This design was run with modified .lib files in place of the original ASAP7 PDK's. Gate delays, capacitances and power were changed (see the excerpt below), so these are not the results of the original ASAP7. The PDK's .lef, .gds and wire RC files are unchanged.

### config.mk
export PLATFORM = asap7
export DESIGN_NAME = alu181_nibble_seq_flat
export DESIGN_NICKNAME = d
export VERILOG_FILES = /design/src/rtl/alu181_pkg.sv /design/src/rtl/alu181_nibble_seq_if.sv /design/src/rtl/alu181_slice.sv /design/src/rtl/alu181_nibble_seq.sv /design/src/flat_wrapper.sv
export SDC_FILE = /design/constraint.sdc
export NUM_CORES = 1
export LEC_CHECK = 0
export ABC_AREA = 0
export BC_NLDM_LIB_FILES = /design/modified/asap7sc7p5t_AO_RVT_FF_nldm_211120.lib /design/modified/asap7sc7p5t_INVBUF_RVT_FF_nldm_220122.lib /design/modified/asap7sc7p5t_OA_RVT_FF_nldm_211120.lib /design/modified/asap7sc7p5t_SIMPLE_RVT_FF_nldm_211120.lib /design/modified/asap7sc7p5t_SEQ_RVT_FF_nldm_220123.lib
export BUFFER_PORTS_ARGS = -buffer_cell BUFx4_ASAP7_75t_R
export CORE_UTILIZATION = 30
export CORNER = BC
export CTS_BUF_LIST = BUFx16f_ASAP7_75t_R
export DETAILED_ROUTE_END_ITERATION = 10
export HOLD_SLACK_MARGIN = 6.0
export PLACE_DENSITY = 0.55
export SETUP_SLACK_MARGIN = 15.0
export SYNTH_ARGS = -nofsm -noshare
export SYNTH_HDL_FRONTEND = slang
export SYNTH_HIERARCHICAL = 1
export SYNTH_MINIMUM_KEEP_SIZE = 0
export SYNTH_SLANG_ARGS = --single-unit
### constraint.sdc
# times in ps, capacitances in fF
create_clock -name wb_clk_i -period 340 [get_ports wb_clk_i]
set_clock_uncertainty 15 [all_clocks]
set_input_delay 51 -clock wb_clk_i [delete_from_list [all_inputs] [get_ports wb_clk_i]]
set_output_delay 51 -clock wb_clk_i [all_outputs]
set_load 1 [all_outputs]
### src/rtl/alu181_pkg.sv
`default_nettype none
// +----------------------------------------------------------------------------+
// | alu181_pkg: shared types, 74181 function codes and index-width helpers      |
// | Revision: 1.0                                                               |
// +----------------------------------------------------------------------------+
package alu181_pkg;

  typedef enum logic [1:0] {
    ST_IDLE = 2'd0,
    ST_RUN  = 2'd1,
    ST_DONE = 2'd2
  } state_t;

  // Active-high-data 74181 select codes; XOR and AND are logic-mode (m = 1)
  localparam logic [3:0] S_ADD = 4'b1001;
  localparam logic [3:0] S_SUB = 4'b0110;
  localparam logic [3:0] S_XOR = 4'b0110;
  localparam logic [3:0] S_AND = 4'b1011;

  function automatic int clog2(input int n);
    int r;
    r = 0;
    while ((1 << r) < n) r++;
    return r;
  endfunction

  // A single-nibble build still needs a one-bit index register
  function automatic int idx_width(input int nib);
    return (nib > 1) ? clog2(nib) : 1;
  endfunction

endpackage
`default_nettype wire

### src/rtl/alu181_nibble_seq_if.sv
`default_nettype none
// +----------------------------------------------------------------------------+
// | alu181_nibble_seq_if: command/result handshake bus of the nibble ALU        |
// | Revision: 1.0                                                               |
// +----------------------------------------------------------------------------+
interface alu181_nibble_seq_if #(
  parameter int WIDTH = 16
);
  logic             in_valid;
  logic             in_ready;
  logic [WIDTH-1:0] a;
  logic [WIDTH-1:0] b;
  logic [3:0]       s;
  logic             m;
  logic             cn_b;
  logic             out_valid;
  logic             out_ready;
  logic [WIDTH-1:0] f;
  logic             aeb;
  logic             cn4_b;
  logic             ovf;

  modport master (
    output in_valid, a, b, s, m, cn_b, out_ready,
    input  in_ready, out_valid, f, aeb, cn4_b, ovf
  );

  modport slave (
    input  in_valid, a, b, s, m, cn_b, out_ready,
    output in_ready, out_valid, f, aeb, cn4_b, ovf
  );
endinterface
`default_nettype wire

### src/rtl/alu181_slice.sv
`default_nettype none
// +----------------------------------------------------------------------------+
// | alu181_slice: combinational 4-bit 74181 core (active-high data)             |
// | Revision: 1.0                                                               |
// +----------------------------------------------------------------------------+
module alu181_slice (
  input  logic [3:0] a,
  input  logic [3:0] b,
  input  logic [3:0] s,
  input  logic       m,
  input  logic       cn_b,
  output logic [3:0] f,
  output logic       cn4_b,
  output logic       c3
);
  logic [3:0] e;
  logic [3:0] d;
  logic [3:0] g;
  logic [3:0] p;
  logic [4:0] c;

  always_comb begin
    e = ~((a & b & {4{s[3]}}) | (a & ~b & {4{s[2]}}));
    d = ~((~b & {4{s[1]}}) | (b & {4{s[0]}}) | a);
    // ~E is the bit generate and ~D the bit propagate of the internal adder
    g = ~e;
    p = ~d;
    c[0] = ~cn_b;
    c[1] = g[0] | (p[0] & c[0]);
    c[2] = g[1] | (p[1] & g[0]) | (p[1] & p[0] & c[0]);
    c[3] = g[2] | (p[2] & g[1]) | (p[2] & p[1] & g[0]) | (p[2] & p[1] & p[0] & c[0]);
    c[4] = g[3] | (p[3] & g[2]) | (p[3] & p[2] & g[1]) | (p[3] & p[2] & p[1] & g[0])
         | (p[3] & p[2] & p[1] & p[0] & c[0]);
    f = e ^ d ^ (c[3:0] | {4{m}});
  end

  assign cn4_b = ~c[4];
  assign c3    = c[3];

endmodule
`default_nettype wire

### src/rtl/alu181_nibble_seq.sv
`default_nettype none
// +----------------------------------------------------------------------------+
// | alu181_nibble_seq: WIDTH-bit ALU sequencing one 74181 slice, LSB nibble     |
// | first. Define ALU181_OVF_EN to enable the signed-overflow output.           |
// | Revision: 1.0                                                               |
// +----------------------------------------------------------------------------+
module alu181_nibble_seq
  import alu181_pkg::*;
#(
  parameter int WIDTH = 16
) (
  input  logic                 wb_clk_i,
  input  logic                 wb_rst_i,
  alu181_nibble_seq_if.slave   bus
);
  localparam int              NIB    = WIDTH / 4;
  localparam int              KW     = idx_width(NIB);
  localparam logic [KW-1:0]   K_LAST = KW'(NIB - 1);

  state_t           state;
  state_t           state_nx;
  logic             in_ready_w;
  logic             out_valid_w;
  logic             accept;
  logic             last;

  logic [WIDTH-1:0] a_q;
  logic [WIDTH-1:0] b_q;
  logic [WIDTH-1:0] f_q;
  logic [3:0]       s_q;
  logic             m_q;
  logic             c_b_q;
  logic             aeb_q;
  logic [KW-1:0]    k_q;

  logic [3:0]       nib_f;
  logic             nib_cn4b;
  logic             nib_c3;

  assign accept = (state == ST_IDLE) && bus.in_valid;
  assign last   = (k_q == K_LAST);

  // Operands shift down a nibble per cycle so the slice always sees bits [3:0]
  alu181_slice u_slice (
    .a     (a_q[3:0]),
    .b     (b_q[3:0]),
    .s     (s_q),
    .m     (m_q),
    .cn_b  (c_b_q),
    .f     (nib_f),
    .cn4_b (nib_cn4b),
    .c3    (nib_c3)
  );

  always_ff @(posedge wb_clk_i) begin
    if (wb_rst_i) begin
      state <= ST_IDLE;
    end else begin
      state <= state_nx;
    end
  end

  always_comb begin
    state_nx    = state;
    in_ready_w  = 1'b0;
    out_valid_w = 1'b0;
    case (state)
      ST_IDLE: begin
        in_ready_w = 1'b1;
        if (bus.in_valid) state_nx = ST_RUN;
      end
      ST_RUN: begin
        if (last) state_nx = ST_DONE;
      end
      ST_DONE: begin
        out_valid_w = 1'b1;
        if (bus.out_ready) state_nx = ST_IDLE;
      end
      default: state_nx = ST_IDLE;
    endcase
  end

  assign bus.in_ready  = in_ready_w & ~wb_rst_i;
  assign bus.out_valid = out_valid_w;

  always_ff @(posedge wb_clk_i) begin
    if (wb_rst_i) begin
      a_q   <= '0;
      b_q   <= '0;
      f_q   <= '0;
      s_q   <= 4'd0;
      m_q   <= 1'b0;
      c_b_q <= 1'b1;
      aeb_q <= 1'b0;
      k_q   <= '0;
    end else if (accept) begin
      a_q   <= bus.a;
      b_q   <= bus.b;
      s_q   <= bus.s;
      m_q   <= bus.m;
      c_b_q <= bus.cn_b;
      aeb_q <= 1'b1;
      k_q   <= '0;
    end else if (state == ST_RUN) begin
      a_q                  <= a_q >> 4;
      b_q                  <= b_q >> 4;
      f_q[{k_q, 2'b00} +: 4] <= nib_f;
      c_b_q                <= nib_cn4b;
      aeb_q                <= aeb_q & (&nib_f);
      k_q                  <= k_q + KW'(1);
    end
  end

  assign bus.f     = f_q;
  assign bus.aeb   = aeb_q;
  assign bus.cn4_b = c_b_q;

`ifdef ALU181_OVF_EN
  logic ovf_q;

  // Overflow is carry into the MSB xor carry out of it, taken on the top nibble
  always_ff @(posedge wb_clk_i) begin
    if (wb_rst_i) begin
      ovf_q <= 1'b0;
    end else if (accept) begin
      ovf_q <= 1'b0;
    end else if ((state == ST_RUN) && last) begin
      ovf_q <= ~m_q & (nib_c3 ^ ~nib_cn4b);
    end
  end

  assign bus.ovf = ovf_q;
`else
  logic c3_unused;

  assign c3_unused = nib_c3;
  assign bus.ovf   = 1'b0;
`endif

endmodule
`default_nettype wire

### src/flat_wrapper.sv
// flat-port wrapper written by rule: the top's interface ports become plain ports
module alu181_nibble_seq_flat import alu181_pkg::*;
#(
  parameter int WIDTH = 16
)
  (wb_clk_i, wb_rst_i, bus_in_valid, bus_a, bus_b, bus_s, bus_m, bus_cn_b, bus_out_ready, bus_in_ready, bus_out_valid, bus_f, bus_aeb, bus_cn4_b, bus_ovf);
  alu181_nibble_seq_if #(.WIDTH(WIDTH)) bus_i ();
  input  logic wb_clk_i;
  input  logic wb_rst_i;
  input wire logic [$bits(bus_i.in_valid)-1:0] bus_in_valid;
  input wire logic [$bits(bus_i.a)-1:0] bus_a;
  input wire logic [$bits(bus_i.b)-1:0] bus_b;
  input wire logic [$bits(bus_i.s)-1:0] bus_s;
  input wire logic [$bits(bus_i.m)-1:0] bus_m;
  input wire logic [$bits(bus_i.cn_b)-1:0] bus_cn_b;
  input wire logic [$bits(bus_i.out_ready)-1:0] bus_out_ready;
  output wire logic [$bits(bus_i.in_ready)-1:0] bus_in_ready;
  output wire logic [$bits(bus_i.out_valid)-1:0] bus_out_valid;
  output wire logic [$bits(bus_i.f)-1:0] bus_f;
  output wire logic [$bits(bus_i.aeb)-1:0] bus_aeb;
  output wire logic [$bits(bus_i.cn4_b)-1:0] bus_cn4_b;
  output wire logic [$bits(bus_i.ovf)-1:0] bus_ovf;
  assign bus_i.in_valid = bus_in_valid;
  assign bus_i.a = bus_a;
  assign bus_i.b = bus_b;
  assign bus_i.s = bus_s;
  assign bus_i.m = bus_m;
  assign bus_i.cn_b = bus_cn_b;
  assign bus_i.out_ready = bus_out_ready;
  assign bus_in_ready = bus_i.in_ready;
  assign bus_out_valid = bus_i.out_valid;
  assign bus_f = bus_i.f;
  assign bus_aeb = bus_i.aeb;
  assign bus_cn4_b = bus_i.cn4_b;
  assign bus_ovf = bus_i.ovf;
  alu181_nibble_seq #(.WIDTH(WIDTH)) u_core (.wb_clk_i(wb_clk_i), .wb_rst_i(wb_rst_i), .bus(bus_i));
endmodule
### asap7_excerpts/config.mk
# Excerpt of asap7/config.mk
# A value set with ?= is a default, which the design's own settings replace.
export DONT_USE_CELLS          = *x1p*_ASAP7* *xp*_ASAP7*
export DONT_USE_CELLS          += SDF* ICG*
export MIN_ROUTING_LAYER       ?= M2
export MIN_CLK_ROUTING_LAYER   ?= M4
export MAX_ROUTING_LAYER       ?= M7
### asap7_excerpts/tech.lef
# Excerpt of asap7/lef/asap7_tech_1x_201209.lef
LAYER M2
  TYPE ROUTING ;
  DIRECTION HORIZONTAL ;
  WIDTH 0.018 ;
  PITCH 0.045 0.036 ;
END M2
LAYER M3
  TYPE ROUTING ;
  DIRECTION VERTICAL ;
  PITCH 0.036 ;
  WIDTH 0.018 ;
END M3
LAYER M4
  TYPE ROUTING ;
  DIRECTION HORIZONTAL ;
  PITCH 0.048 ;
  WIDTH 0.024 ;
END M4
LAYER M5
  TYPE ROUTING ;
  DIRECTION VERTICAL ;
  PITCH 0.048 ;
  WIDTH 0.024 ;
END M5
LAYER M6
  TYPE ROUTING ;
  DIRECTION HORIZONTAL ;
  PITCH 0.064 ;
  WIDTH 0.032 ;
END M6
LAYER M7
  TYPE ROUTING ;
  DIRECTION VERTICAL ;
  PITCH 0.064 ;
  WIDTH 0.032 ;
  TYPE ROUTING ;
  DIRECTION VERTICAL ;
END M7
# Excerpt of asap7/lef/asap7sc7p5t_28_R_1x_220121a.lef
SITE asap7sc7p5t
  CLASS CORE ;
  SIZE 0.054 BY 0.270 ;
END asap7sc7p5t
### asap7_excerpts/setRC.tcl
# Excerpt of asap7/setRC.tcl
# Resistance in kohm and capacitance in fF, per um of wire. Final timing uses extracted values instead.
set_layer_rc -layer M2 -resistance 4.62311E-02 -capacitance 1.84542E-01
set_layer_rc -layer M3 -resistance 3.63251E-02 -capacitance 1.53955E-01
set_layer_rc -layer M4 -resistance 2.03083E-02 -capacitance 1.89434E-01
set_layer_rc -layer M5 -resistance 1.93005E-02 -capacitance 1.71593E-01
set_layer_rc -layer M6 -resistance 1.18619E-02 -capacitance 1.76146E-01
set_layer_rc -layer M7 -resistance 1.25311E-02 -capacitance 1.47030E-01
set_wire_rc -signal -resistance 3.23151E-02 -capacitance 1.73323E-01
set_wire_rc -clock -resistance 5.13971E-02 -capacitance 1.44549E-01
### asap7_excerpts/modified/cells.lib
/* Modified .lib (not the original ASAP7 values) */
/* Excerpt of the modified library that the flow read. It holds, for a selection of cell families,
   the type with the most total area after synthesis (run 1). It also covers part of the worst setup
   path after layout (run 1). Some of that path's arcs have their delay table, with only the index
   points near the path's slews and loads. Of an arc's conditions, only those that set its delay on
   the path are kept. The other tables are samples, cut to their first index points. Units and
   nominal conditions, the same in each file, are given once. Everything else is left out. */
/* /design/modified/asap7sc7p5t_AO_RVT_FF_nldm_211120.lib (modified) */
library (asap7sc7p5t_AO_RVT_FF_nldm_211120) {
  delay_model : table_lookup;
  capacitive_load_unit (1,ff);
  leakage_power_unit : "1pW";
  time_unit : "1ps";
  voltage_unit : "1V";
  input_threshold_pct_fall : 50;
  input_threshold_pct_rise : 50;
  nom_voltage : 0.77;
  output_threshold_pct_fall : 50;
  output_threshold_pct_rise : 50;
  slew_lower_threshold_pct_fall : 10;
  slew_lower_threshold_pct_rise : 10;
  slew_upper_threshold_pct_fall : 90;
  slew_upper_threshold_pct_rise : 90;
  lu_table_template (delay_template_7x7_x1) {
    variable_1 : input_net_transition;
    variable_2 : total_output_net_capacitance;
  }
  cell (AO32x1_ASAP7_75t_R) {
    area : 0.11664;
    leakage_power () {
      value : 67.2709;
    }
    pin (Y) {
      direction : output;
      function : "(A1 * A2 * A3) + (B1 * B2)";
      timing () {
        related_pin : "A1";
        timing_sense : positive_unate;
        timing_type : combinational;
        cell_rise (delay_template_7x7_x1) {
          index_1 ("5, 10");
          index_2 ("0.72, 1.44");
          values ( \
            "10.3676, 12.0222", \
            "11.2047, 12.8557" \
          );
        }
      }
    }
    pin (A1) {
      direction : input;
      capacitance : 0.489221;
    }
    pin (A2) {
      direction : input;
      capacitance : 0.413369;
    }
    pin (A3) {
      direction : input;
      capacitance : 0.455354;
    }
    pin (B1) {
      direction : input;
      capacitance : 0.4276;
    }
    pin (B2) {
      direction : input;
      capacitance : 0.389918;
    }
  }
}
/* /design/modified/asap7sc7p5t_INVBUF_RVT_FF_nldm_220122.lib (modified) */
library (asap7sc7p5t_INVBUF_RVT_FF_nldm_211120) {
  lu_table_template (delay_template_7x7_x1) {
    variable_1 : input_net_transition;
    variable_2 : total_output_net_capacitance;
  }
  power_lut_template (power_template_7x7_x1) {
    variable_1 : input_transition_time;
    variable_2 : total_output_net_capacitance;
  }
  cell (BUFx2_ASAP7_75t_R) {
    area : 0.0729;
    leakage_power () {
      value : 70.4527;
    }
    pin (Y) {
      direction : output;
      function : "A";
      timing () {
        related_pin : "A";
        timing_sense : positive_unate;
        timing_type : combinational;
        cell_rise (delay_template_7x7_x1) {
          index_1 ("5, 10, 20");
          index_2 ("1.44, 2.88");
          values ( \
            "6.80149, 8.02727", \
            "7.61875, 8.84141", \
            "9.06708, 10.2821" \
          );
        }
      }
    }
    pin (A) {
      direction : input;
      capacitance : 0.54819;
    }
  }
  cell (INVx1_ASAP7_75t_R) {
    area : 0.04374;
    leakage_power () {
      value : 30.3331;
    }
    pin (Y) {
      direction : output;
      function : "!A";
      timing () {
        related_pin : "A";
        timing_sense : negative_unate;
        timing_type : combinational;
        cell_rise (delay_template_7x7_x1) {
          index_1 ("20, 40, 80");
          index_2 ("2.88, 5.76");
          values ( \
            "14.4669, 21.3101", \
            "19.2966, 27.5477", \
            "25.9749, 37.083" \
          );
        }
      }
      internal_power () {
        related_pin : "A";
        rise_power (power_template_7x7_x1) {
          index_1 ("5, 10");
          index_2 ("0.72, 1.44, 2.88");
          values ( \
            "0.213876, 0.220273, 0.225521", \
            "0.205926, 0.209776, 0.213672" \
          );
        }
      }
    }
    pin (A) {
      direction : input;
      capacitance : 0.581159;
    }
  }
}
/* /design/modified/asap7sc7p5t_OA_RVT_FF_nldm_211120.lib (modified) */
library (asap7sc7p5t_OA_RVT_FF_nldm_211120) {
  lu_table_template (delay_template_7x7_x1) {
    variable_1 : input_net_transition;
    variable_2 : total_output_net_capacitance;
  }
  power_lut_template (power_template_7x7_x1) {
    variable_1 : input_transition_time;
    variable_2 : total_output_net_capacitance;
  }
  cell (OA211x2_ASAP7_75t_R) {
    area : 0.11664;
    pin (Y) {
      direction : output;
      function : "(A1 * B * C) + (A2 * B * C)";
      timing () {
        related_pin : "B";
        timing_sense : positive_unate;
        timing_type : combinational;
        when : "(A1 * A2 * C)";
        cell_fall (delay_template_7x7_x1) {
          index_1 ("5, 10");
          index_2 ("1.44, 2.88");
          values ( \
            "22.7581, 25.3203", \
            "24.1675, 26.7268" \
          );
        }
      }
    }
    pin (A1) {
      direction : input;
      capacitance : 0.622341;
    }
    pin (A2) {
      direction : input;
      capacitance : 0.655982;
    }
    pin (B) {
      direction : input;
      capacitance : 0.50257;
    }
    pin (C) {
      direction : input;
      capacitance : 0.51435;
    }
  }
  cell (OA21x2_ASAP7_75t_R) {
    area : 0.10206;
    leakage_power () {
      value : 80.5072;
    }
    pin (Y) {
      direction : output;
      function : "(A1 * B) + (A2 * B)";
      internal_power () {
        related_pin : "B";
        when : "(!A1 * A2)";
        rise_power (power_template_7x7_x1) {
          index_1 ("5, 10, 20");
          index_2 ("1.44, 2.88, 5.76");
          values ( \
            "0.30954, 0.323865, 0.339828", \
            "0.301129, 0.314503, 0.331314", \
            "0.294349, 0.303919, 0.309814" \
          );
        }
      }
    }
    pin (A1) {
      direction : input;
      capacitance : 0.711111;
    }
    pin (A2) {
      direction : input;
      capacitance : 0.745763;
    }
    pin (B) {
      direction : input;
      capacitance : 0.731769;
    }
  }
}
/* /design/modified/asap7sc7p5t_SIMPLE_RVT_FF_nldm_211120.lib (modified) */
library (asap7sc7p5t_SIMPLE_RVT_FF_nldm_250407) {
  lu_table_template (delay_template_7x7) {
    variable_1 : input_net_transition;
    variable_2 : total_output_net_capacitance;
  }
  cell (AND2x2_ASAP7_75t_R) {
    area : 0.08748;
    cell_leakage_power : 85.9061;
    leakage_power () {
      value : 85.9061;
    }
    pin (Y) {
      direction : output;
      function : "(A * B)";
    }
    pin (A) {
      direction : input;
      capacitance : 0.497664;
    }
    pin (B) {
      direction : input;
      capacitance : 0.50777;
    }
  }
  cell (AND3x1_ASAP7_75t_R) {
    area : 0.08748;
    pin (Y) {
      direction : output;
      function : "(A * B * C)";
      timing () {
        related_pin : "C";
        timing_sense : positive_unate;
        timing_type : combinational;
        cell_fall (delay_template_7x7) {
          index_1 ("10, 20, 40");
          index_2 ("1.44, 2.88, 5.76");
          values ( \
            "8.27954, 10.2254, 13.9483", \
            "9.87684, 11.8401, 15.5648", \
            "12.1353, 14.1313, 17.8945" \
          );
        }
      }
    }
    pin (A) {
      direction : input;
      capacitance : 0.574923;
    }
    pin (B) {
      direction : input;
      capacitance : 0.538953;
    }
    pin (C) {
      direction : input;
      capacitance : 0.567967;
    }
  }
  cell (NAND2x1_ASAP7_75t_R) {
    area : 0.08748;
    cell_leakage_power : 79.5949;
    leakage_power () {
      value : 79.5949;
    }
    pin (Y) {
      direction : output;
      function : "(!A) + (!B)";
      timing () {
        related_pin : "B";
        timing_sense : negative_unate;
        timing_type : combinational;
        cell_fall (delay_template_7x7) {
          index_1 ("20, 40");
          index_2 ("1.44, 2.88");
          values ( \
            "5.2781, 7.32661", \
            "6.50729, 9.21697" \
          );
        }
      }
    }
    pin (A) {
      direction : input;
      capacitance : 1.06819;
    }
    pin (B) {
      direction : input;
      capacitance : 1.06974;
    }
  }
  cell (NOR2x1_ASAP7_75t_R) {
    area : 0.08748;
    cell_leakage_power : 43.5793;
    leakage_power () {
      value : 43.5793;
    }
    pin (Y) {
      direction : output;
      function : "(!A * !B)";
      timing () {
        related_pin : "A";
        timing_sense : negative_unate;
        timing_type : combinational;
        cell_rise (delay_template_7x7) {
          index_1 ("5, 10, 20");
          index_2 ("0.72, 1.44");
          values ( \
            "4.32459, 5.52863", \
            "5.10138, 6.34385", \
            "6.10214, 7.5835" \
          );
        }
      }
    }
    pin (A) {
      direction : input;
      capacitance : 1.13302;
    }
    pin (B) {
      direction : input;
      capacitance : 1.14836;
    }
  }
  cell (OR3x1_ASAP7_75t_R) {
    area : 0.08748;
    cell_leakage_power : 56.0612;
    leakage_power () {
      value : 56.0612;
    }
    pin (Y) {
      direction : output;
      function : "(A) + (B) + (C)";
    }
    pin (A) {
      direction : input;
      capacitance : 0.614473;
    }
    pin (B) {
      direction : input;
      capacitance : 0.576396;
    }
    pin (C) {
      direction : input;
      capacitance : 0.607492;
    }
  }
  cell (OR4x1_ASAP7_75t_R) {
    area : 0.10206;
    pin (Y) {
      direction : output;
      function : "(A) + (B) + (C) + (D)";
      timing () {
        related_pin : "C";
        timing_sense : positive_unate;
        timing_type : combinational;
        cell_fall (delay_template_7x7) {
          index_1 ("5, 10, 20");
          index_2 ("1.44, 2.88");
          values ( \
            "17.2939, 20.2106", \
            "17.8396, 20.7596", \
            "18.9329, 21.8531" \
          );
        }
      }
    }
    pin (A) {
      direction : input;
      capacitance : 0.617514;
    }
    pin (B) {
      direction : input;
      capacitance : 0.576826;
    }
    pin (C) {
      direction : input;
      capacitance : 0.575594;
    }
    pin (D) {
      direction : input;
      capacitance : 0.592616;
    }
  }
  cell (TIELOx1_ASAP7_75t_R) {
    area : 0.04374;
    cell_leakage_power : 1.10459;
    leakage_power () {
      value : 1.10459;
    }
    pin (L) {
      direction : output;
      function : "0";
    }
  }
  cell (XNOR2x1_ASAP7_75t_R) {
    area : 0.17496;
    pin (Y) {
      direction : output;
      function : "(A * B) + (!A * !B)";
      timing () {
        related_pin : "B";
        timing_sense : positive_unate;
        timing_type : combinational;
        when : "A";
        cell_fall (delay_template_7x7) {
          index_1 ("5, 10");
          index_2 ("2.88, 5.76, 11.52");
          values ( \
            "12.3962, 16.5525, 24.6783", \
            "13.5618, 17.7266, 25.8619" \
          );
        }
      }
    }
    pin (A) {
      direction : input;
      capacitance : 2.15196;
    }
    pin (B) {
      direction : input;
      capacitance : 2.17503;
    }
  }
  cell (XNOR2x2_ASAP7_75t_R) {
    area : 0.16038;
    cell_leakage_power : 145.103;
    leakage_power () {
      value : 145.103;
    }
    pin (Y) {
      direction : output;
      function : "(A * B) + (!A * !B)";
    }
    pin (A) {
      direction : input;
      capacitance : 1.38527;
    }
    pin (B) {
      direction : input;
      capacitance : 1.29836;
    }
  }
}
/* /design/modified/asap7sc7p5t_SEQ_RVT_FF_nldm_220123.lib (modified) */
library (asap7sc7p5t_SEQ_RVT_FF_nldm_220123) {
  lu_table_template (delay_template_7x7) {
    variable_1 : input_net_transition;
    variable_2 : total_output_net_capacitance;
  }
  power_lut_template (passive_power_template_7x1) {
    variable_1 : input_transition_time;
  }
  cell (DFFHQNx1_ASAP7_75t_R) {
    area : 0.2916;
    leakage_power () {
      value : 144.67;
    }
    pin (QN) {
      direction : output;
      function : "IQN";
      timing () {
        related_pin : "CLK";
        timing_sense : non_unate;
        timing_type : rising_edge;
        cell_fall (delay_template_7x7) {
          index_1 ("5, 10, 20");
          index_2 ("1.44, 2.88, 5.76");
          values ( \
            "36.5048, 42.3968, 51.434", \
            "38.0634, 43.9569, 52.9931", \
            "40.8338, 46.721, 55.7601" \
          );
        }
      }
    }
    pin (CLK) {
      direction : input;
      capacitance : 0.589871;
      internal_power () {
        when : "(!D * !QN)";
        fall_power (passive_power_template_7x1) {
          index_1 ("5, 10, 20");
          values ( \
            "0.970818, 0.962981, 0.956007" \
          );
        }
      }
    }
    pin (D) {
      direction : input;
      capacitance : 0.702125;
    }
    ff (IQN,IQNN) {
      clocked_on : "CLK";
      next_state : "!D";
    }
  }
}
# results with the modified .lib
[Use of the excerpt's cells after synthesis (run 1)]
Cells by type
  DFFHQNx1: count 59, total area 17.204 µm²
  OA21x2: count 32, total area 3.266 µm²
  INVx1: count 66, total area 2.887 µm²
  NOR2x1: count 33, total area 2.887 µm²
  AO32x1: count 24, total area 2.799 µm²
  NAND2x1: count 29, total area 2.537 µm²
  OA211x2: count 20, total area 2.333 µm²
  BUFx2: count 16, total area 1.166 µm²
  AND2x2: count 13, total area 1.137 µm²
  OR3x1: count 10, total area 0.875 µm²
  XNOR2x2: count 3, total area 0.481 µm²
  AND3x1: count 5, total area 0.437 µm²
  OR4x1: count 3, total area 0.306 µm²
  XNOR2x1: count 1, total area 0.175 µm²
  TIELOx1: count 1, total area 0.044 µm²
  other types (18): count 51, total area 5.803 µm²
  all cells: count 366, total area 44.338 µm²

[Slew, load and delay along the final worst setup path (run 1)]
Loads are pin plus wire capacitance. Wire resistance can move a delay away from a plain table lookup.
Launch
  kind: register to register
  clock arrival at the launching flip-flop: 17.6 ps
Arc by arc
  DFFHQNx1: arc CLK to QN, edge in and out rise to fall, wire delay to the input 0.0 ps, input slew 4.0 ps, fanout 2, load capacitance 2.11 fF, arc delay 38.9 ps, output arrival 56.5 ps
  INVx1: arc A to Y, edge in and out fall to rise, wire delay to the input 0.1 ps, input slew 21.7 ps, fanout 5, load capacitance 5.13 fF, arc delay 20.1 ps, output arrival 76.8 ps
  NAND2x1: arc B to Y, edge in and out rise to fall, wire delay to the input 0.3 ps, input slew 31.7 ps, fanout 2, load capacitance 2.31 fF, arc delay 7.4 ps, output arrival 84.5 ps
  OA211x2: arc C to Y, edge in and out fall to fall, wire delay to the input 0.1 ps, input slew 10.0 ps, fanout 1, load capacitance 0.71 fF, arc delay 24.2 ps, output arrival 108.7 ps
  OR4x1: arc C to Y, edge in and out fall to fall, wire delay to the input 0.1 ps, input slew 8.3 ps, fanout 3, load capacitance 2.34 fF, arc delay 19.3 ps, output arrival 128.2 ps
  AND3x1: arc C to Y, edge in and out fall to fall, wire delay to the input 0.3 ps, input slew 11.7 ps, fanout 1, load capacitance 2.30 fF, arc delay 9.6 ps, output arrival 138.1 ps
  XNOR2x1: arc B to Y, edge in and out fall to fall, wire delay to the input 0.2 ps, input slew 7.9 ps, fanout 5, load capacitance 3.45 fF, arc delay 13.8 ps, output arrival 152.0 ps
  OR5x1: arc E to Y, edge in and out fall to fall, wire delay to the input 0.4 ps, input slew 14.5 ps, fanout 1, load capacitance 0.55 fF, arc delay 20.0 ps, output arrival 172.4 ps
  OA211x2: arc B to Y, edge in and out fall to fall, wire delay to the input 0.0 ps, input slew 6.7 ps, fanout 1, load capacitance 0.76 fF, arc delay 22.0 ps, output arrival 194.4 ps
At the end point
  arrival time: 194.5 ps
  required time: 335.5 ps
  path slack: 141.0 ps

# results with the modified .lib
==> flow_metrics.py, run 1 <==
metrics = {
    "timing": {
        "post-route-period-util_pct": 58.5,
        "hold_viol": 0,
        "worstMarginPinSlew_ps": 102,
        "setup_viol": 0,
        "max-slew-margin-rel_pct": 68.1,
        "final.setup.worst_slack_ps": 141,
        "rsz0062_at_grt": "no",
        "clock.fmax_ghz": 5.03,
        "slew_violations": 0,
        "min_period_ps": 199,
        "setup_tns_ps": 0,
    },
    "placement": {
        "dp_slack_ps": 139,
        "dp_hpwl_um": 610,
        "place_congestion": 0.506,
        "port_buffers": 61,
    },
    "cells_and_area": {
        "multiInputGateArea_um2": 21.5,
        "drive_gt1_share_pct": 37.3,
        "fin_util_pct": 37.8,
        "register_area_um2": 17.2,
        "diodes": 0,
        "nFillCells": 724,
        "fin_nets": 455,
        "area_growth_pct": 22.6,
    },
    "global_routing": {
        "grt.total_usage_pct": 5.62,
        "grt.overflow.total": 0,
        "grt_max_degree": 37,
        "grt_pass1_wl_mm": 1.41,
        "grt_pass1_vias": 3037,
    },
    "yosys": {
        "synth_warnings": 34,
        "syn_nets": 407,
        "netlist_instances": 365,
        "syn-cell-area_um2": 44.3,
        "avgSynthCellArea_um2": 0.121,
    },
    "clocking": {
        "cts_root_buf": "BUFx16f",
        "cts_resized": 0,
        "cts_setup_buffers": 0,
        "numClockSinks": 59,
        "clk_pin_slew_ps": 4,
        "cts_tree": "built",
        "clk_latency_ps": 19,
        "clock_path_buffers": 2,
        "hold_buffers": 0,
        "cts-htree-levels": 3,
        "cts-buffers-inserted": 9,
    },
    "floorplan": {
        "fp.dieH_um": 14.1,
        "coreArea_um2": 144,
        "fp.dieArea_um2": 200,
        "ios": 63,
        "rows": 44,
        "initial_core_util_pct": 30.8,
        "die_w_um": 14.1,
    },
    "setup_path": {
        "crit_family": "simple AND/OR/NAND/NOR gates",
        "path_cells": "INVx1, NAND2x1, OA211x2, OR4x1, AND3x1, XNOR2x1, OR5x1, OA211x2",
        "r2r_cells": 8,
        "critPathMaxFanout": 5,
        "cp.arrival_ps": 194,
        "ff2ff_setup_slack_ps": 141,
        "crit_top_cell": "OA211x2",
        "end_kind": "flop",
        "r2r_start": "u_core/b_q[0]$_SDFFE_PP0P_",
        "critPathSlowestCell": "DFFHQNx1",
        "critPathKind": "flop to flop",
        "slowest_delay_ps": 39,
        "required_ps": 336,
        "rr_endpoint": "u_core/bus.f[6]$_SDFFE_PP0P_",
        "worst-path-buf-inv": 1,
        "start_kind": "flop",
    },
    "min_path": {
        "whs_path_depth": 2,
        "min_from": "u_core/b_q[13]$_SDFFE_PP0P_",
        "min_path_type": "flop to flop",
        "hold-path-endpoint": "u_core/b_q[13]$_SDFFE_PP0P_",
    },
    "detailed_routing": {
        "drt-total-wl_um": 867,
        "via_per_inst": 6.14,
        "ant_nets": 0,
        "drc": 0,
        "first_pass_iters": 3,
        "vias": 3106,
        "drt_iter0_drc": 85,
        "routedWlPerCell_um": 1.71,
    },
    "pwr": {
        "p_leak_uw": 0.0295,
        "powerDensity_nw_per_um2": 21300,
        "irDropWorstVdd_v": 0.00481,
    },
    "status": {
        "status": "finished clean",
    },
    "run": {
        "maxCapViolations": 0,
    },
}
-- cell type report --
class | instances | area share (%)
Inverter | 69 | 5.78
Tie cell | 1 | 0.0806
Timing Repair Buffer | 62 | 11.6
Clock inverter | 6 | 0.564
Clock buffer | 10 | 5.91
Tap cell | 88 | 4.73
Multi-Input combinational cell | 211 | 39.6
Sequential cell | 59 | 31.7
-- through the flow --
step / hold WS (ps) / instances / cell area (um^2) / power [uW]
6_report: 21.6 / 506 / 54.3 / 1150
5_1_grt: 22.4 / 506 / 54.3 / 1170
4_1_cts: 21.6 / 506 / 54.3 / 1160
2_1_floorplan: 20.5 / 365 / 44.3 / 516
3_3_place_gp: 21.3 / 490 / 50.7 / 550
3_5_place_dp: 21.2 / 490 / 50.7 / 550
-- metal layers --
metal	wire length, um	share of wire, %	track usage, %
M7	0	0	0
M6	0	0	0
M5	33	3.8	2.02
M4	81	9.3	3.20
M3	374	43	9.82
M2	377	43	12.7
-- where the power goes --
part	total [uW]	internal, uW	switching, uW
registers	390	380	9.34
clock network	608	479	129
logic	156	95.8	59.8
-- state kept, by name (all words and copies together), names as in the netlist --
signal / cells
u_core/m_q: 1
u_core/bus.aeb: 1
u_core/s_q: 4
u_core/bus.f: 16
u_core/bus.cn4_b: 1
u_core/a_q: 16
u_core/b_q: 16
u_core/state: 2
u_core/k_q: 2
-- worst register-to-register path: cells and delay by family, from the launching register on --
kind                   cells  stage delay (ps)
AO/OA/AOI/OAI              2               46
buffers and inverters      1               20
flip-flops                 1               39
AND/OR/NAND/NOR            4               57
XOR/XNOR                   1               14
-- worst max-delay path by stage --
stage	start	endpoint	slack (ps)	cells after the start
floorplan	u_core/b_q[0]$_SDFFE_PP0P_	u_core/bus.f[6]$_SDFFE_PP0P_	148	8
global placement	u_core/b_q[0]$_SDFFE_PP0P_	u_core/bus.f[6]$_SDFFE_PP0P_	142	8
detailed placement	u_core/b_q[0]$_SDFFE_PP0P_	u_core/bus.f[6]$_SDFFE_PP0P_	139	8
CTS	wb_rst_i	bus_in_ready	142	4
global route	u_core/b_q[0]$_SDFFE_PP0P_	u_core/bus.f[6]$_SDFFE_PP0P_	136	8
finish	u_core/b_q[0]$_SDFFE_PP0P_	u_core/bus.f[6]$_SDFFE_PP0P_	141	8
-- layout by cell type, fill, tap and decap left out, types with 2 or more instances in the layout --
cell type and count:
AND2x2 13, AOI21x1 13, OA21x2 32, AO32x1 24, XNOR2x2 3, OR2x2 6
AO21x2 2, AO21x1 6, AND3x1 5, INVx2 4, OA211x2 20, INVx1 69
AND4x1 3, BUFx16f 10, BUFx4 61, OAI21x1 4, OR3x1 10, OR4x1 3
NAND2x1 28, NOR2x1 33, DFFHQNx1 59
(Power assumes the default switching activity.)
==> run 2: changes to the inputs <==
==> constraint.sdc (replaced) <==
# times in ps, capacitances in fF
create_clock -name wb_clk_i -period 200 [get_ports wb_clk_i]
set_clock_uncertainty 15 [all_clocks]
set_input_delay 30 -clock wb_clk_i [delete_from_list [all_inputs] [get_ports wb_clk_i]]
set_output_delay 30 -clock wb_clk_i [all_outputs]
set_load 1 [all_outputs]
# results with the modified .lib
==> run 2 against run 1 <==
  * Clock power grew 86%
  * Maximum frequency up 8.2%
  * Largest cell class unchanged
  * Power is 82% higher
  * Worst setup slack worse by 120 ps
  * Register-to-register slack lost 120 ps
  * Sequential power up 69%
  * Sequential share of layout area down 2.0 points
  * Count of clock-buffer cells in the layout up 1
==> flow_metrics.py, run 2 (synthesis results as in run 1) <==
metrics = {
    "status": {
        "status": "finished clean",
    },
    "setup_path": {
        "critPathMaxFanout": 5,
        "required_ps": 191,
        "critPathSlowestCell": "DFFHQNx1",
        "end_kind": "flop",
        "path_cells": "INVx2, NAND2x1, OA211x2, OR4x1, AND3x1, XNOR2x1, BUFx3, AND4x1, INVx1, AO21x1, AOI21x1",
        "slowest_delay_ps": 38,
        "start_kind": "flop",
        "critPathKind": "flop to flop",
        "cp.arrival_ps": 175,
    },
    "global_routing": {
        "grt_max_degree": 37,
        "grt_pass1_vias": 3196,
        "grt.total_usage_pct": 5.86,
        "grt.overflow.total": 0,
        "grt_pass1_wl_mm": 1.47,
    },
    "detailed_routing": {
        "drt_iter0_drc": 59,
        "vias": 3273,
        "ant_nets": 0,
        "drt-total-wl_um": 916,
        "via_per_inst": 6.03,
        "routedWlPerCell_um": 1.69,
        "drc": 0,
        "first_pass_iters": 4,
    },
    "pwr": {
        "powerDensity_nw_per_um2": 36300,
        "irDropWorstVdd_v": 0.00881,
        "p_leak_uw": 0.0319,
        "total_power_uw": 2100,
    },
    "floorplan": {
        "fp.dieArea_um2": 200,
        "rows": 44,
        "die_w_um": 14.1,
        "initial_core_util_pct": 30.8,
        "fp.dieH_um": 14.1,
        "ios": 63,
        "coreArea_um2": 144,
    },
    "timing": {
        "clock.fmax_ghz": 5.44,
        "post-route-period-util_pct": 91.9,
        "setup_viol": 0,
        "worstMarginPinSlew_ps": 57.8,
        "rsz0062_at_grt": "yes",
        "hold_viol": 0,
        "setup_tns_ps": 0,
        "min_period_ps": 184,
        "max-slew-margin-rel_pct": 81.9,
        "slew_violations": 0,
    },
    "cells_and_area": {
        "layout_common_cells": "INVx1, BUFx4, DFFHQNx1",
        "drive_gt1_share_pct": 43.3,
        "area_growth_pct": 30.8,
        "fin_nets": 492,
        "nFillCells": 738,
        "diodes": 0,
        "final_common_cell": "INVx1",
    },
    "clocking": {
        "clk_pin_slew_ps": 5,
        "cts-buffers-inserted": 9,
        "clk_latency_ps": 20,
        "cts_root_buf": "BUFx16f",
        "cts-htree-levels": 3,
        "numClockSinks": 59,
        "cts_tree": "built",
        "clock_path_buffers": 2,
    },
    "min_path": {
        "min_path_type": "input pin to flop",
    },
    "placement": {
        "place_congestion": 0.523,
        "port_buffers": 61,
        "dp_hpwl_um": 628,
    },
    "run": {
        "maxCapViolations": 0,
    },
}
==> run 2: cell types whose count changed in the layout (fill, tap and decap cells not counted), sizes merged <==
cell	change
CKINVDC	+1
BUF	+38
INV	-2
==> run 2: path summary, 6_finish.rpt <==
check                                   start                          end  slack (ps)  cells after the start
hold / removal                       wb_rst_i  u_core/bus.aeb$_SDFFE_PP0P_           9                      3
hold reg to reg   u_core/bus.aeb$_SDFFE_PP0P_  u_core/bus.aeb$_SDFFE_PP0P_          23                      2
setup reg to reg   u_core/b_q[0]$_SDFFE_PP0P_  u_core/bus.aeb$_SDFFE_PP0P_          16                     11
setup / recovery   u_core/b_q[0]$_SDFFE_PP0P_  u_core/bus.aeb$_SDFFE_PP0P_          16                     11
==> run 2: area by class of cell <==
type	count	area [um^2]	share of cell area, %
multi-input cells	211	21.5	37.1
flip-flops and latches	59	17.2	29.7
repair buffers	99	9.35	16.1
clock buffers	11	3.53	6.10
inverters	69	3.18	5.49
well taps	88	2.57	4.43
clock inverters	5	0.539	0.932
tie cells	1	0.0437	0.0756
==> run 2: routing by layer <==
layer | routed length [um] | global-route usage, %
M2 | 378 | 12.3
M3 | 425 | 11.2
M4 | 77 | 3.16
M5 | 35 | 2.12
M6 | 0 | 0
M7 | 0 | 0
==> run 2: power breakdown <==
part | switching (uW) | internal (uW)
Clock | 235 | 899
Sequential | 14.4 | 646
Combinational | 110 | 198
==> run 2: through the flow <==
| stage | hold slack [ps] | setup slack [ps] | cell area (um^2) | utilization (%) | std cells |
|---|---|---|---|---|---|
| 3_3_place_gp | 21.3 | 10.5 | 51.4 | 35.8 | 497 |
| 3_5_place_dp | 21.2 | 8.27 | 51.4 | 35.8 | 497 |
| 6_report | 8.94 | 16.2 | 57.9 | 40.3 | 543 |
| 4_1_cts | 8.10 | 15.1 | 57.4 | 39.9 | 538 |
| 2_1_floorplan | 13.0 | 14.8 | 44.3 | - | 365 |
| 5_1_grt | 8.03 | 11.3 | 57.9 | 40.3 | 543 |
==> run 2: timing repair <==
item | in CTS | in global routing
endpoints found under the setup margin | 1 | 2
hold endpoints to repair | 10 | 0
pin swaps | 0 | 7
gates resized for setup | 2 | 0
hold buffers | 22 | 0
setup buffers | 3 | 5
==> run 2: critical path: cells and delay by family, from the launching register on <==
kind,cells,cell delay (ps)
and+or+nand+nor,4,46
AOI/OAI and AO/OA,3,38
DFF,1,38
buffers and inverters,3,24
xor gates and xnor gates,1,7
